--- config.mk ---
export PLATFORM = ihp-sg13g2
export DESIGN_NAME = priority_encoder_iter
export DESIGN_NICKNAME = d
export VERILOG_FILES = /design/src/rtl/priority_encoder_iter.sv
export SDC_FILE = /design/constraint.sdc
export NUM_CORES = 1
export LEC_CHECK = 0
export BUFFER_PORTS_ARGS = -buffer_cell sg13g2_buf_2
export CELL_PAD_IN_SITES_DETAIL_PLACEMENT = 1
export CELL_PAD_IN_SITES_GLOBAL_PLACEMENT = 2
export CORE_MARGIN = 24
export CORE_UTILIZATION = 34
export CTS_CLUSTER_DIAMETER = 200
export DETAILED_ROUTE_END_ITERATION = 8
export GPL_TIMING_DRIVEN = 0
export PLACE_DENSITY_LB_ADDON = 0.1
export SETUP_SLACK_MARGIN = 0.05
export SKIP_LAST_GASP = 1
export SYNTH_ARGS = -nofsm -noshare
export SYNTH_HDL_FRONTEND = slang
export SYNTH_SLANG_ARGS = --single-unit
--- constraint.sdc ---
create_clock -name clk_i -period 2 [get_ports clk_i]
set_input_delay 0 -clock clk_i [delete_from_list [all_inputs] [get_ports clk_i]]
set_output_delay 0 -clock clk_i [all_outputs]
set_load 0.05 [all_outputs]
--- src/rtl/priority_encoder_iter.sv ---
// Iterative priority encoder: accepts a request vector and emits each set bit
// as one handshaked beat (one-hot + index), LSB-first or MSB-first.
module priority_encoder_iter #(
   parameter  int WIDTH = 16,
   localparam int IDX_W = $clog2(WIDTH)
) (
   input  logic             clk_i,
   input  logic             rst_n_i,
   input  logic [WIDTH-1:0] data_i,
   input  logic             mode_i,
   input  logic             data_val_i,
   output logic             data_rdy_o,
   output logic [WIDTH-1:0] onehot_o,
   output logic [IDX_W-1:0] index_o,
   output logic [IDX_W:0]   cnt_o,
   output logic             last_o,
   output logic             empty_o,
   output logic             data_val_o,
   input  logic             data_rdy_i
);

   typedef enum logic {IDLE, EMIT} state_t;

   state_t           r_state, w_next;
   logic [WIDTH-1:0] r_res;
   logic             r_dir;
   logic [IDX_W:0]   r_cnt;
   logic             r_empty;
   logic             r_rdy;

   logic [IDX_W-1:0] w_idx;
   logic [WIDTH-1:0] w_onehot;
   logic             w_single;
   logic             w_last;
   logic             w_accept;
   logic             w_xfer;

   function automatic logic [IDX_W:0] popcnt(input logic [WIDTH-1:0] v);
      logic [IDX_W:0] c;
      c = '0;
      for (int i = 0; i < WIDTH; i++) c = c + (IDX_W+1)'(v[i]);
      return c;
   endfunction

   // Last assignment wins: scanning toward the preferred end picks the winner.
   always_comb begin
      w_idx = '0;
      if (r_dir) begin
         for (int i = 0; i < WIDTH; i++)
            if (r_res[i]) w_idx = IDX_W'(i);
      end else begin
         for (int i = WIDTH-1; i >= 0; i--)
            if (r_res[i]) w_idx = IDX_W'(i);
      end
   end

   assign w_onehot = (|r_res) ? (WIDTH'(1) << w_idx) : '0;
   assign w_single = (|r_res) && ((r_res & (r_res - WIDTH'(1))) == '0);
   assign w_last   = r_empty || w_single;
   assign w_accept = (r_state == IDLE) && r_rdy && data_val_i;
   assign w_xfer   = (r_state == EMIT) && data_rdy_i;

   always_ff @(posedge clk_i or negedge rst_n_i) begin
      if (!rst_n_i) r_state <= IDLE;
      else          r_state <= w_next;
   end

   always_comb begin
      w_next = r_state;
      case (r_state)
         IDLE:    if (w_accept) w_next = EMIT;
         EMIT:    if (w_xfer && w_last) w_next = IDLE;
         default: w_next = IDLE;
      endcase
   end

   // Ready is registered so it comes up only on the first edge after reset release.
   always_ff @(posedge clk_i or negedge rst_n_i) begin
      if (!rst_n_i) begin
         r_res   <= '0;
         r_dir   <= 1'b0;
         r_cnt   <= '0;
         r_empty <= 1'b0;
         r_rdy   <= 1'b0;
      end else begin
         r_rdy <= (w_next == IDLE);
         if (w_accept) begin
            r_res   <= data_i;
            r_dir   <= mode_i;
            r_cnt   <= popcnt(data_i);
            r_empty <= ~|data_i;
         end else if (w_xfer) begin
            r_res   <= r_res & ~w_onehot;
         end
      end
   end

   assign data_rdy_o = r_rdy;
   assign data_val_o = (r_state == EMIT);
   assign onehot_o   = w_onehot;
   assign index_o    = w_idx;
   assign cnt_o      = data_val_o ? r_cnt : '0;
   assign last_o     = data_val_o && w_last;
   assign empty_o    = data_val_o && r_empty;

endmodule
## Word level (Yosys, flattened, before mapping)

Index checks and enable logic that the tools add are counted.

| cells by class | value |
|---|---|
| $add $sub $neg | 16 |
| shift operators | 1 |
| mux-type cells | 39 |
| bitwise operators | 5 |
| reduce and logical (&&, ||, !) cells | 13 |

Operators by type and width:

| operator | number |
|---|---|
| $mux W4 | 30 |
| $add A5 B1 Y5 | 11 |
| $mux W16 | 3 |
| $and A16 B16 Y16 | 2 |
| $reduce_or A16 Y1 | 2 |
| $logic_not A16 Y1 | 1 |
| $not A16 Y16 | 1 |
| $shl A1 B4 Y16 const A | 1 |
| $sub A16 B1 Y16 const B | 1 |
| $logic_and A1 B1 Y1 | 7 |
| $add A4 B1 Y5 | 1 |
| $mux W5 | 1 |
| $add A3 B1 Y4 | 1 |
| $add A2 B1 Y3 | 1 |
| $mux W1 | 3 |
| $add A1 B1 Y2 | 1 |
| $mux W2 | 1 |
| $not A1 Y1 | 2 |
| $pmux W1 S2 | 1 |
| $reduce_bool A2 Y1 | 1 |
| $logic_not A1 Y1 | 1 |
| $logic_or A1 B1 Y1 | 1 |

| storage, ports and cells | value |
|---|---|
| register bits | 25 |
| output and inout bits | 29 |
| word-level logic and storage cells | 80 |

## Longest topological paths before layout

Gate-level depths: netlist of run 1.

| depth | value |
|---|---|
| word-level depth | 23 |
| depth in mapped cells | 13 |

## Worst setup path after synthesis of run 1

Ideal clock, no wire load.

| path | value |
|---|---|
| kind | flip-flop to output port |
| from | register r_res[15] |
| to | output port onehot_o[0] |
| arrival time | 2.007 ns |
| data required time | 2.000 ns |
| path slack | -0.007 ns |
| cell stages (with the launch flop) | 14 |
| buffers on the path | 2 |
| cell sequence | dfrbpq_1 -> nor2b_1 -> o21ai_1 -> a21oi_1 -> o21ai_1 -> a21oi_1 -> o21ai_1 -> a21oi_1 -> o21ai_1 -> and2_1 -> buf_1 -> inv_1 -> buf_1 -> nor3_1 |

| on the way | value |
|---|---|
| cells in the longest elaborated chain, start to end | 19 |

Ends and longest elaborated chain:

| element | line | RTL |
|---|---|---|
| start: declaration | 25 | `logic [WIDTH-1:0] r_res;` |
| start signal: assignment | 88 | `r_res <= data_i;` |
| start signal: assignment | 93 | `r_res <= r_res & ~w_onehot;` |
| $mux W4 (16 in series) | 53 | `if (r_res[i]) w_idx = IDX_W'(i);` |
| $mux W4 (*) | 48 | `if (r_dir) begin` |
| named net index_o[0] | 14 | `output logic [IDX_W-1:0] index_o,` |
| $shl A1 B4 Y16 (*) | 57 | `assign w_onehot = (\|r_res) ? (WIDTH'(1) << w_idx) : '0;` |
| $mux W16 (*) | 57 |  |
| end: declaration | 13 | `output logic [WIDTH-1:0] onehot_o,` |

The timed path passes the listed nets; every way through them passes the cells marked *.

## Worst setup path in the final report of run 1

| path | value |
|---|---|
| from | register r_res[15] |
| to | output port onehot_o[14] |

| on the way | value |
|---|---|
| cells in the longest elaborated chain, start to end | 19 |

Ends and longest elaborated chain:

| element | line |
|---|---|
| $mux W4 (16 in series) | 53 |
| $mux W4 | 48 |
| $shl A1 B4 Y16 | 57 |
| $mux W16 (*) | 57 |

Every way passes the cells marked *; elsewhere a longest branch is shown, timed or not.

==> flow_metrics.env, run 1 <==
export IMPL_max_freq_mhz=559.5
export IMPL_fin_crit_ns=1.787
export IMPL_antenna_found_initial=0
export IMPL_clock_skew_ns=0.004297
export IMPL_clkSinkCount=25
export IMPL_rows=27
export IMPL_numPortBuffers=49
export IMPL_synth_top_area_frac=0.3098
export IMPL_dp_hpwl_um=8863
export IMPL_nNetsFinal=430
export IMPL_synthCells=319
export IMPL_synth_nets=340
export IMPL_finish_utilization=0.4562
export IMPL_cp_end_kind="output port"
export IMPL_gp_congestion=0.5105
export IMPL_wire_per_inst_um=26.83
export IMPL_totalWireLength_um=11000
export IMPL_area_growth_pct=26.62
export IMPL_yosysMostFrequentCell="nand2_1"
export IMPL_power_leakage_uw=0.3564
export IMPL_required_ns=2.00
export IMPL_path_max_fanout=8
export IMPL_ys_types=29
export IMPL_rsz0062_at_grt="yes"
export IMPL_hp_class="in -> reg"
export IMPL_timing_hold_violations_final=0
export IMPL_fill_cells=839
export IMPL_worst_path_max_delay_cell="dfrbpq_2"
export IMPL_critPathBufInv=4
export IMPL_clk_insertion_delay_late_ns=0.19
export IMPL_worst_path_most_repeated_cell="o21ai_1"
export IMPL_multi_input_area_mm2=0.002613
export IMPL_die_area_mm2=0.02428
export IMPL_io_pins=50
export IMPL_grt_max_degree=9
export IMPL_relSlewSlack=0.8346
export IMPL_slowest_delay_ns=0.21
export IMPL_taps=0
export IMPL_seq_area_mm2=0.001230
export IMPL_setup_tns_ns=0
export IMPL_drt_iter0_markers=150
export IMPL_die_x_um=155.8
export IMPL_post_route_period_util=0.8936
export IMPL_grt_pass1_wl_um=16920
export IMPL_clkTransAtPathRegs_ns=0.05
export IMPL_drv_fanout=0
export IMPL_synth_commonest_cells="nand2_1, nor2_1, o21ai_1"
export IMPL_ys_flop_type="dfrbpq_1"
export IMPL_ys_ff_latch=25
export IMPL_dp_cells=381
export IMPL_synth_yosys_seq_area_share=0.3098
export IMPL_netlist_area_mm2=0.003954
export IMPL_drc=0
export IMPL_cts_root_buf="buf_4"
export IMPL_worstSetupPathType="reg -> out"
export IMPL_die_h_um=155.8
export IMPL_final_antenna_net_count=0
export IMPL_grtUsageTotal=0.06119
export IMPL_synth_area_leaders="dfrbpq_1, nand2_1, xnor2_1, o21ai_1, nor2_1"
export IMPL_overflow=0
export IMPL_power_density_mw_per_mm2=742.6
export IMPL_critPathTopFamily="compound AO/OA/AOI/OAI gates"
export IMPL_maxCapViolCount=0
export IMPL_drt_vias_per_instance=5.917
export IMPL_n_antenna_cell=0
export IMPL_arrival_ns=1.79
export IMPL_outcome="complete, no violations"
export IMPL_cts_buffers=5
export IMPL_tightest_slew_ns=0.4148
export IMPL_critPathLaunchType="flip-flop"
export IMPL_ir_worst_vdd_mv=8.313
export IMPL_synth_top_area_cell="dfrbpq_1"
export IMPL_dr_pass1_iters=4
export IMPL_max_clock_path_buffers=2
export IMPL_layout_drive_gt1_share=0.2073
export IMPL_initial_utilization=0.3603
export IMPL_dr_total_vias=2426
export IMPL_cts_max_level=2
export IMPL_grt_pass1_vias=2646
export IMPL_core_mm2=0.01097
export IMPL_slew_violations=0
export IMPL_setup_viol=0
export IMPL_final_cells=410
export IMPL_cp_cell_sequence="nor2b_1, o21ai_1, a21oi_1, o21ai_1, a21oi_1, o21ai_1, a21oi_2, o21ai_1, and2_2, inv_4, buf_4, buf_8, nor3_2, buf_4"
export IMPL_ys_warn_count=1
export IMPL_cts_tree="done"
export IMPL_synth_avg_cell_area_um2=12.39
[worst register-to-register path: stages (launching register included)]
cell and delay, ns:
dfrbpq_2 0.23, or2_1 0.17, nor2_1 0.11, o21ai_1 0.08
a21oi_1 0.09, nor2b_1 0.05, nor4_1 0.14, a21oi_2 0.08
buf_4 0.13, inv_1 0.09, nand3_1 0.18, nor2_1 0.16
a22oi_1 0.10
[routing by layer]
metal   vias to the layer above  GRT usage  routed length, um
Metal4                        0          0                 37
Metal3                       14     0.1135               5502
Metal1                     1299          -                  -
Metal5                        -          0                  0
Metal2                     1113     0.1327               5461
[state kept, by name, indices dropped and copies added, names as in the netlist]
| register | cells |
|---|---|
| data_rdy_o | 1 |
| data_val_o | 1 |
| r_cnt | 5 |
| r_dir | 1 |
| r_empty | 1 |
| r_res | 16 |
[where the power goes]
| group | internal [uW] | switching (uW) |
|---|---|---|
| Clock | 97.0 | 110 |
| Combinational | 880 | 1510 |
| Sequential | 972 | 149 |
| Total | 1950 | 1770 |
[timing repair]
action | CTS | global route
setup buffers | 2 | 17
pin swaps | 0 | 8
resized for setup | 8 | 41
hold buffers | 2 | 1
setup endpoints to repair | 17 | 23
endpoints found under the hold margin | 2 | 1
[cell usage in the layout, fill, tap and decap left out, types with 2 or more instances in the layout]
cell / instances
xnor2_1: 21
a221oi_1: 2
nor2b_1: 6
buf_8: 4
and4_1: 2
xor2_1: 2
inv_1: 20
nor3_1: 15
dfrbpq_1: 22
a21oi_2: 4
nor3_2: 8
nor4_2: 2
and2_1: 12
buf_1: 36
o21ai_1: 31
nor2_1: 35
nor4_1: 3
dlygate4sd3_1: 3
nand2_1: 47
nand3_1: 6
a21o_1: 8
a22oi_1: 19
buf_2: 36
or2_1: 6
a21oi_1: 22
dfrbpq_2: 3
nand2b_1: 2
buf_4: 21
mux2_2: 2
[kinds of logic after synthesis]
logic type	after synthesis	share of synthesized area
compound gates	86	0.2188
xor+xnor	23	0.08446
simple gates	151	0.3241
flops	25	0.3098
buf+inv	31	0.04820
mux	3	0.01469
[final timing paths]
kind / from / to / slack [ns] / cells after the start
max: r_res[15] / onehot_o[14] / 0.21 / 14
min: data_i[8] / r_res[8] / 0.01 / 3
max reg2reg: r_res[13] / r_res[6] / 0.26 / 12
min reg2reg: r_cnt[1] / r_cnt[1] / 0.29 / 2
max in group asynchronous: rst_n_i / r_res[12] / 0.81 / 5
min in group asynchronous: rst_n_i / r_res[8] / 0.37 / 2
[per-stage QoR]
stage                     worst slack, ns  area (um2)  hold slack [ns]  power [uW]
final                              0.2128        5006          0.01023        3717
after detailed placement         -0.08799        4492           0.1692        3131
after CTS                         0.04925        4643         0.001607        3382
after global placement           -0.01349        4398           0.1666        3057
after floorplan                 -0.006709        3954          0.09557        2488
after global routing             -0.02423        5006          0.01627        3995
[final cells by class]
class,instances,share of cell area
inverters,19,0.02211
clock buffers,5,0.01450
clock inverters,3,0.003262
repair buffers,84,0.1747
flip-flops and latches,25,0.2457
multi-input cells,263,0.5219
plain buffers,11,0.01776
(Power assumes the default switching activity.)
==> inputs of run 2 (changes only) <==
--- a/config.mk
+++ b/config.mk
@@ -8,6 +8,7 @@
 export BUFFER_PORTS_ARGS = -buffer_cell sg13g2_buf_2
 export CELL_PAD_IN_SITES_DETAIL_PLACEMENT = 1
 export CELL_PAD_IN_SITES_GLOBAL_PLACEMENT = 2
+export CORE_ASPECT_RATIO = 0.75
 export CORE_MARGIN = 24
 export CORE_UTILIZATION = 34
 export CTS_CLUSTER_DIAMETER = 200
==> run 2 against run 1 <==
Net effect: global-route usage hardly changed; sequential power is essentially flat; setup slack got worse by 0.018 ns; first-iteration DRC count fell by 41%; largest cell class unchanged; cell area rose by 3.9%; highest routed layer unchanged; maximum frequency decreased by 1.0%; via count is 3.5% higher; sequential share of layout area shrank 0.78 points.
==> flow_metrics.env, run 2 (synthesized netlist as in run 1, its figures left out) <==
export IMPL_cts_max_level=2
export IMPL_clkSinkCount=25
export IMPL_ir_worst_vdd_mv=8.791
export IMPL_totalWireLength_um=11410
export IMPL_nNetsFinal=438
export IMPL_maxCapViolCount=0
export IMPL_fin_crit_ns=1.806
export IMPL_required_ns=2.00
export IMPL_whs_ns=0.008442
export IMPL_overflow=0
export IMPL_hp_class="in -> reg"
export IMPL_grt_pass1_vias=2669
export IMPL_arrival_ns=1.81
export IMPL_cts_buffers=5
export IMPL_timing_hold_violations_final=0
export IMPL_antenna_found_initial=0
export IMPL_clk_insertion_delay_late_ns=0.19
export IMPL_layout_common_cells="nand2_1, buf_1, nor2_1, buf_2, o21ai_1"
export IMPL_die_area_mm2=0.02439
export IMPL_final_cells=418
export IMPL_power_leakage_uw=0.3691
export IMPL_drt_iter0_markers=88
export IMPL_gp_congestion=0.5051
export IMPL_max_freq_mhz=553.8
export IMPL_wire_per_inst_um=27.30
export IMPL_drt_vias_per_instance=6.005
export IMPL_final_antenna_net_count=0
export IMPL_layout_drive_gt1_share=0.2201
export IMPL_worstSetupPathType="reg -> out"
export IMPL_hp_start="data_i[10]"
export IMPL_grt_max_degree=9
export IMPL_place_area_mm2=0.004500
export IMPL_whs_endpoint="r_res[10]"
export IMPL_cp_cell_sequence="nor2b_1, o21ai_1, a21oi_2, o21ai_1, a21oi_1, o21ai_1, a21oi_2, o21ai_1, and2_2, inv_4, buf_8, buf_16, nor3_2, buf_8"
export IMPL_worst_path_most_repeated_cell="o21ai_1"
export IMPL_top_layer="Metal4"
export IMPL_regMostFlops="r_res"
export IMPL_dp_cells=382
export IMPL_wl_metal3_um=5984
export IMPL_r2r_cells=12
export IMPL_metal2Wirelength_um=5400
export IMPL_rsz0062_at_grt="yes"
export IMPL_drv_fanout=0
export IMPL_tightest_slew_ns=0.4270
export IMPL_rows=24
export IMPL_cp_end_kind="output port"
export IMPL_die_h_um=141.4
export IMPL_io_pins=50
export IMPL_layout_commonest_cell="nand2_1"
export IMPL_n_antenna_cell=0
export IMPL_post_route_period_util=0.9028
export IMPL_critPathBufInv=4
export IMPL_dp_slack_ns=-0.08185
export IMPL_fin_area_mm2=0.005200
export IMPL_reg2reg_slack_ns=0.27
export IMPL_power_density_mw_per_mm2=768.0
export IMPL_clkTransAtPathRegs_ns=0.05
export IMPL_outcome="complete, no violations"
export IMPL_holdPathStages=3
export IMPL_max_clock_path_buffers=2
export IMPL_wl_metal4_um=26
export IMPL_grt_pass1_wl_um=17030
export IMPL_relSlewSlack=0.8297
export IMPL_taps=0
export IMPL_path_max_fanout=8
export IMPL_dr_total_vias=2510
export IMPL_core_mm2=0.01128
export IMPL_numPortBuffers=49
export IMPL_initial_utilization=0.3505
export IMPL_largest_reg_flops=16
export IMPL_grtUsageTotal=0.06159
export IMPL_worst_path_max_delay_cell="dfrbpq_2"
export IMPL_die_x_um=172.5
export IMPL_r2r_start="r_res[13]"
export IMPL_setup_viol=0
export IMPL_area_growth_pct=31.53
export IMPL_critPathLaunchType="flip-flop"
export IMPL_top_regs="r_res (16), r_cnt (5)"
export IMPL_clock_skew_ns=0.006398
export IMPL_slew_violations=0
export IMPL_dr_pass1_iters=4
export IMPL_drc=0
export IMPL_cts_tree="done"
export IMPL_cts_root_buf="buf_4"
export IMPL_critPathTopFamily="compound AO/OA/AOI/OAI gates"
export IMPL_setup_tns_ns=0
export IMPL_worst_slack_ns=0.1944
export IMPL_rr_endpoint="r_res[6]"
export IMPL_slowest_delay_ns=0.23
export IMPL_dp_hpwl_um=9165
[run 2: how the worst max path moves through the flow]
stage	from	end	slack, ns	cells after the start
floorplan	r_res[15]	onehot_o[0]	-0.007	13
global placement	r_res[15]	onehot_o[2]	-0.06	14
detailed placement	r_res[15]	onehot_o[4]	-0.08	15
CTS	r_res[1]	onehot_o[4]	0.05	14
global route	r_res[2]	onehot_o[6]	-0.02	14
finish	r_res[14]	onehot_o[8]	0.19	14
[run 2: cell type report]
type                    count  area, um2
clock inverters             3      16.33
inverters                  19      110.7
plain buffers              10      105.2
fillers                   849       6078
repair buffers             93       1031
multi-input cells         263       2627
clock buffers               5      72.58
flip-flops and latches     25       1237
[run 2: tightest hold or removal path, delay by kind of cell]
kind | cells | cell delay (ns)
buffers and inverters | 1 | 0.08
AOI/OAI and AO/OA | 1 | 0.05
and+or+nand+nor | 1 | 0.04
[run 2: timing repair]
item / CTS / global route
endpoints found under the setup margin: 17 / 22
pin swaps: 0 / 16
hold buffers: 3 / 0
setup buffers: 4 / 23
endpoints found under the hold margin: 3 / 0
resized for setup: 11 / 55
[run 2: report_power, final]
part | internal (uW) | total, uW | switching, uW
Clock | 97.0 | 210 | 112
Sequential | 979 | 1130 | 149
Combinational | 1070 | 2660 | 1580
Total | 2150 | 3990 | 1840
[run 2: metal layers]
| metal | vias to the layer above | GRT usage |
|---|---|---|
| Metal1 | 1316 | - |
| Metal2 | 1188 | 0.1254 |
| Metal3 | 6 | 0.1207 |
| Metal4 | 0 | 0 |
| Metal5 | - | 0 |
[run 2: through the flow]
stage	power, uW	utilization
final	3994	0.4611
after detailed placement	3153	0.3990
after CTS	3424	0.4159
after global placement	3090	0.3900
after global routing	4280	0.4611
after floorplan	2488	-
==> inputs of run 3 (changes only) <==
--- a/config.mk
+++ b/config.mk
@@ -14,7 +14,7 @@
 export CTS_CLUSTER_DIAMETER = 200
 export DETAILED_ROUTE_END_ITERATION = 8
 export GPL_TIMING_DRIVEN = 0
-export PLACE_DENSITY_LB_ADDON = 0.1
+export PLACE_DENSITY_LB_ADDON = 0.08
 export SETUP_SLACK_MARGIN = 0.05
 export SKIP_LAST_GASP = 1
 export SYNTH_ARGS = -nofsm -noshare
==> run 3 against run 2 <==
Net effect: sequential power hardly changed; highest routed layer unchanged; first-iteration DRC count is 13% higher; register-to-register slack worse by 0.03 ns; setup slack worse by 0.021 ns; clock-buffer cell count stayed put; power is 4.8% lower; core utilization is 1.8 points lower.
==> flow_metrics.env, run 3 (synthesized netlist as in run 1, its figures left out) <==
export IMPL_seq_area_mm2=0.001232
export IMPL_die_area_mm2=0.02439
export IMPL_worstSetupPathType="reg -> out"
export IMPL_fin_area_mm2=0.004997
export IMPL_ir_worst_vdd_mv=7.451
export IMPL_drv_fanout=0
export IMPL_critPathLaunchType="flip-flop"
export IMPL_nNetsFinal=425
export IMPL_cp_depth=14
export IMPL_dp_hpwl_um=9334
export IMPL_place_area_mm2=0.004500
export IMPL_layout_common_cells="nand2_1, buf_2, nor2_1, buf_1, o21ai_1"
export IMPL_critPathBufInv=4
export IMPL_core_mm2=0.01128
export IMPL_setup_viol=0
export IMPL_pwr_share_seq=0.295
export IMPL_cts_root_buf="buf_4"
export IMPL_outcome="complete, no violations"
export IMPL_max_freq_mhz=547.6
export IMPL_rsz0062_at_grt="yes"
export IMPL_totalWireLength_um=11500
export IMPL_area_growth_pct=26.39
export IMPL_cts_buffers=5
export IMPL_drt_iter0_markers=99
export IMPL_max_clock_path_buffers=2
export IMPL_r2r_start="r_res[13]"
export IMPL_cts_tree="done"
export IMPL_top_regs="r_res (16), r_cnt (5)"
export IMPL_worst_path_max_delay_cell="dfrbpq_2"
export IMPL_largest_reg_flops=16
export IMPL_tightest_slew_ns=0.4563
export IMPL_dr_pass1_iters=4
export IMPL_dr_total_vias=2433
export IMPL_fin_crit_ns=1.826
export IMPL_fill_cells=867
export IMPL_slew_violations=0
export IMPL_cts_max_level=2
export IMPL_path_max_fanout=8
export IMPL_final_antenna_net_count=0
export IMPL_layout_commonest_cell="nand2_1"
export IMPL_wire_per_inst_um=28.39
export IMPL_die_h_um=141.4
export IMPL_regMostFlops="r_res"
export IMPL_layout_drive_gt1_share=0.2198
export IMPL_grt_max_degree=9
export IMPL_initial_utilization=0.3505
export IMPL_clk_insertion_delay_late_ns=0.20
export IMPL_pwr_share_comb=0.648
export IMPL_power_switching_uw=1812
export IMPL_p_sw_frac=0.4764
export IMPL_post_route_period_util=0.9131
export IMPL_clock_skew_ns=0.007836
export IMPL_metal2Wirelength_um=5527
export IMPL_wl_metal4_um=87
export IMPL_arrival_ns=1.83
export IMPL_relSlewSlack=0.8180
export IMPL_taps=0
export IMPL_clkTransAtPathRegs_ns=0.05
export IMPL_rows=24
export IMPL_n_antenna_cell=0
export IMPL_maxCapViolCount=0
export IMPL_holdPathStages=3
export IMPL_drc=0
export IMPL_hp_start="data_i[13]"
export IMPL_critical_path_startpoint="r_res[1]"
export IMPL_drt_vias_per_instance=6.007
export IMPL_cp_cell_sequence="nor2b_1, o21ai_1, a21oi_1, o21ai_1, a21oi_1, o21ai_1, a21oi_1, o21ai_1, and2_2, buf_2, buf_4, buf_8, nor3_1, buf_4"
export IMPL_gp_congestion=0.5245
export IMPL_clkSinkCount=25
export IMPL_wl_metal3_um=5883
export IMPL_worst_path_most_repeated_cell="o21ai_1"
export IMPL_power_density_mw_per_mm2=761.2
export IMPL_io_pins=50
export IMPL_overflow=0
export IMPL_clkPwrFrac=0.057
export IMPL_die_x_um=172.5
export IMPL_timing_hold_violations_final=0
export IMPL_cp_end_kind="output port"
export IMPL_slowest_delay_ns=0.23
export IMPL_r2r_cells=12
export IMPL_grt_pass1_vias=2697
export IMPL_multi_input_area_mm2=0.002622
export IMPL_critPathTopFamily="compound AO/OA/AOI/OAI gates"
export IMPL_required_ns=2.00
export IMPL_grt_pass1_wl_um=17600
export IMPL_internal_power_uw=1991
export IMPL_power_leakage_uw=0.3799
export IMPL_antenna_found_initial=0
export IMPL_numPortBuffers=49
export IMPL_grtUsageTotal=0.06355
export IMPL_hp_class="in -> reg"
export IMPL_finish_utilization=0.4431
-- run 3: cell type report --
type,count,area share
clock buffer,5,0.01452
timing repair buffer,79,0.1681
inverter,19,0.02215
clock inverter,3,0.003268
buffer,11,0.02070
multi-input combinational,263,0.5247
sequential,25,0.2466
-- run 3: final timing paths --
kind / to / slack (ns)
worst max-delay path: onehot_o[1] / 0.17
worst min-delay path: r_res[13] / 0.009
worst max register to register: r_res[7] / 0.24
worst min register to register: r_cnt[0] / 0.29
max in group asynchronous: r_res[5] / 1.30
min in group asynchronous: r_res[11] / 0.13
-- run 3: layer usage --
layer   share of wire  GRT usage
Metal2           0.48     0.1338
Metal3           0.51     0.1211
Metal4         0.0076          0
Metal5              0          0
-- run 3: metrics by stage --
step                      std cells  worst slack (ns)  power (uW)  setup TNS, ns  hold WS (ns)
final                           405            0.1739        3804              0      0.008671
after global routing            405           0.02359        4057              0      0.003392
after CTS                       394           0.05423        3477              0      0.001919
after detailed placement        382           -0.1259        3167        -0.8275        0.1737
after global placement          368          -0.05368        3091        -0.4795        0.1741
after floorplan                 319         -0.006709        2488       -0.05367       0.09557
-- run 3: power by group through the flow --
stage	Sequential [uW]	Combinational, uW	Clock [uW]
global route	1140	2680	238
detailed placement	1130	2040	0
CTS	1120	2140	219
global placement	1140	1950	0
finish	1120	2470	215
floorplan	1110	1380	0
-- run 3: what timing repair did --
action / CTS / global route
setup buffers: 4 / 11
pin swaps: 1 / 9
hold buffers: 1 / 0
setup endpoints to repair: 17 / 20
gates resized for setup: 20 / 34
hold endpoints to repair: 1 / 0
-- run 3: worst reg2reg max path: cells and delay by family (launching register included) --
kind                   cells  stage delay (ns)
buffers and inverters      2             0.23
DFF                        1             0.23
and+or+nand+nor            6             0.79
AOI/OAI and AO/OA          4             0.39
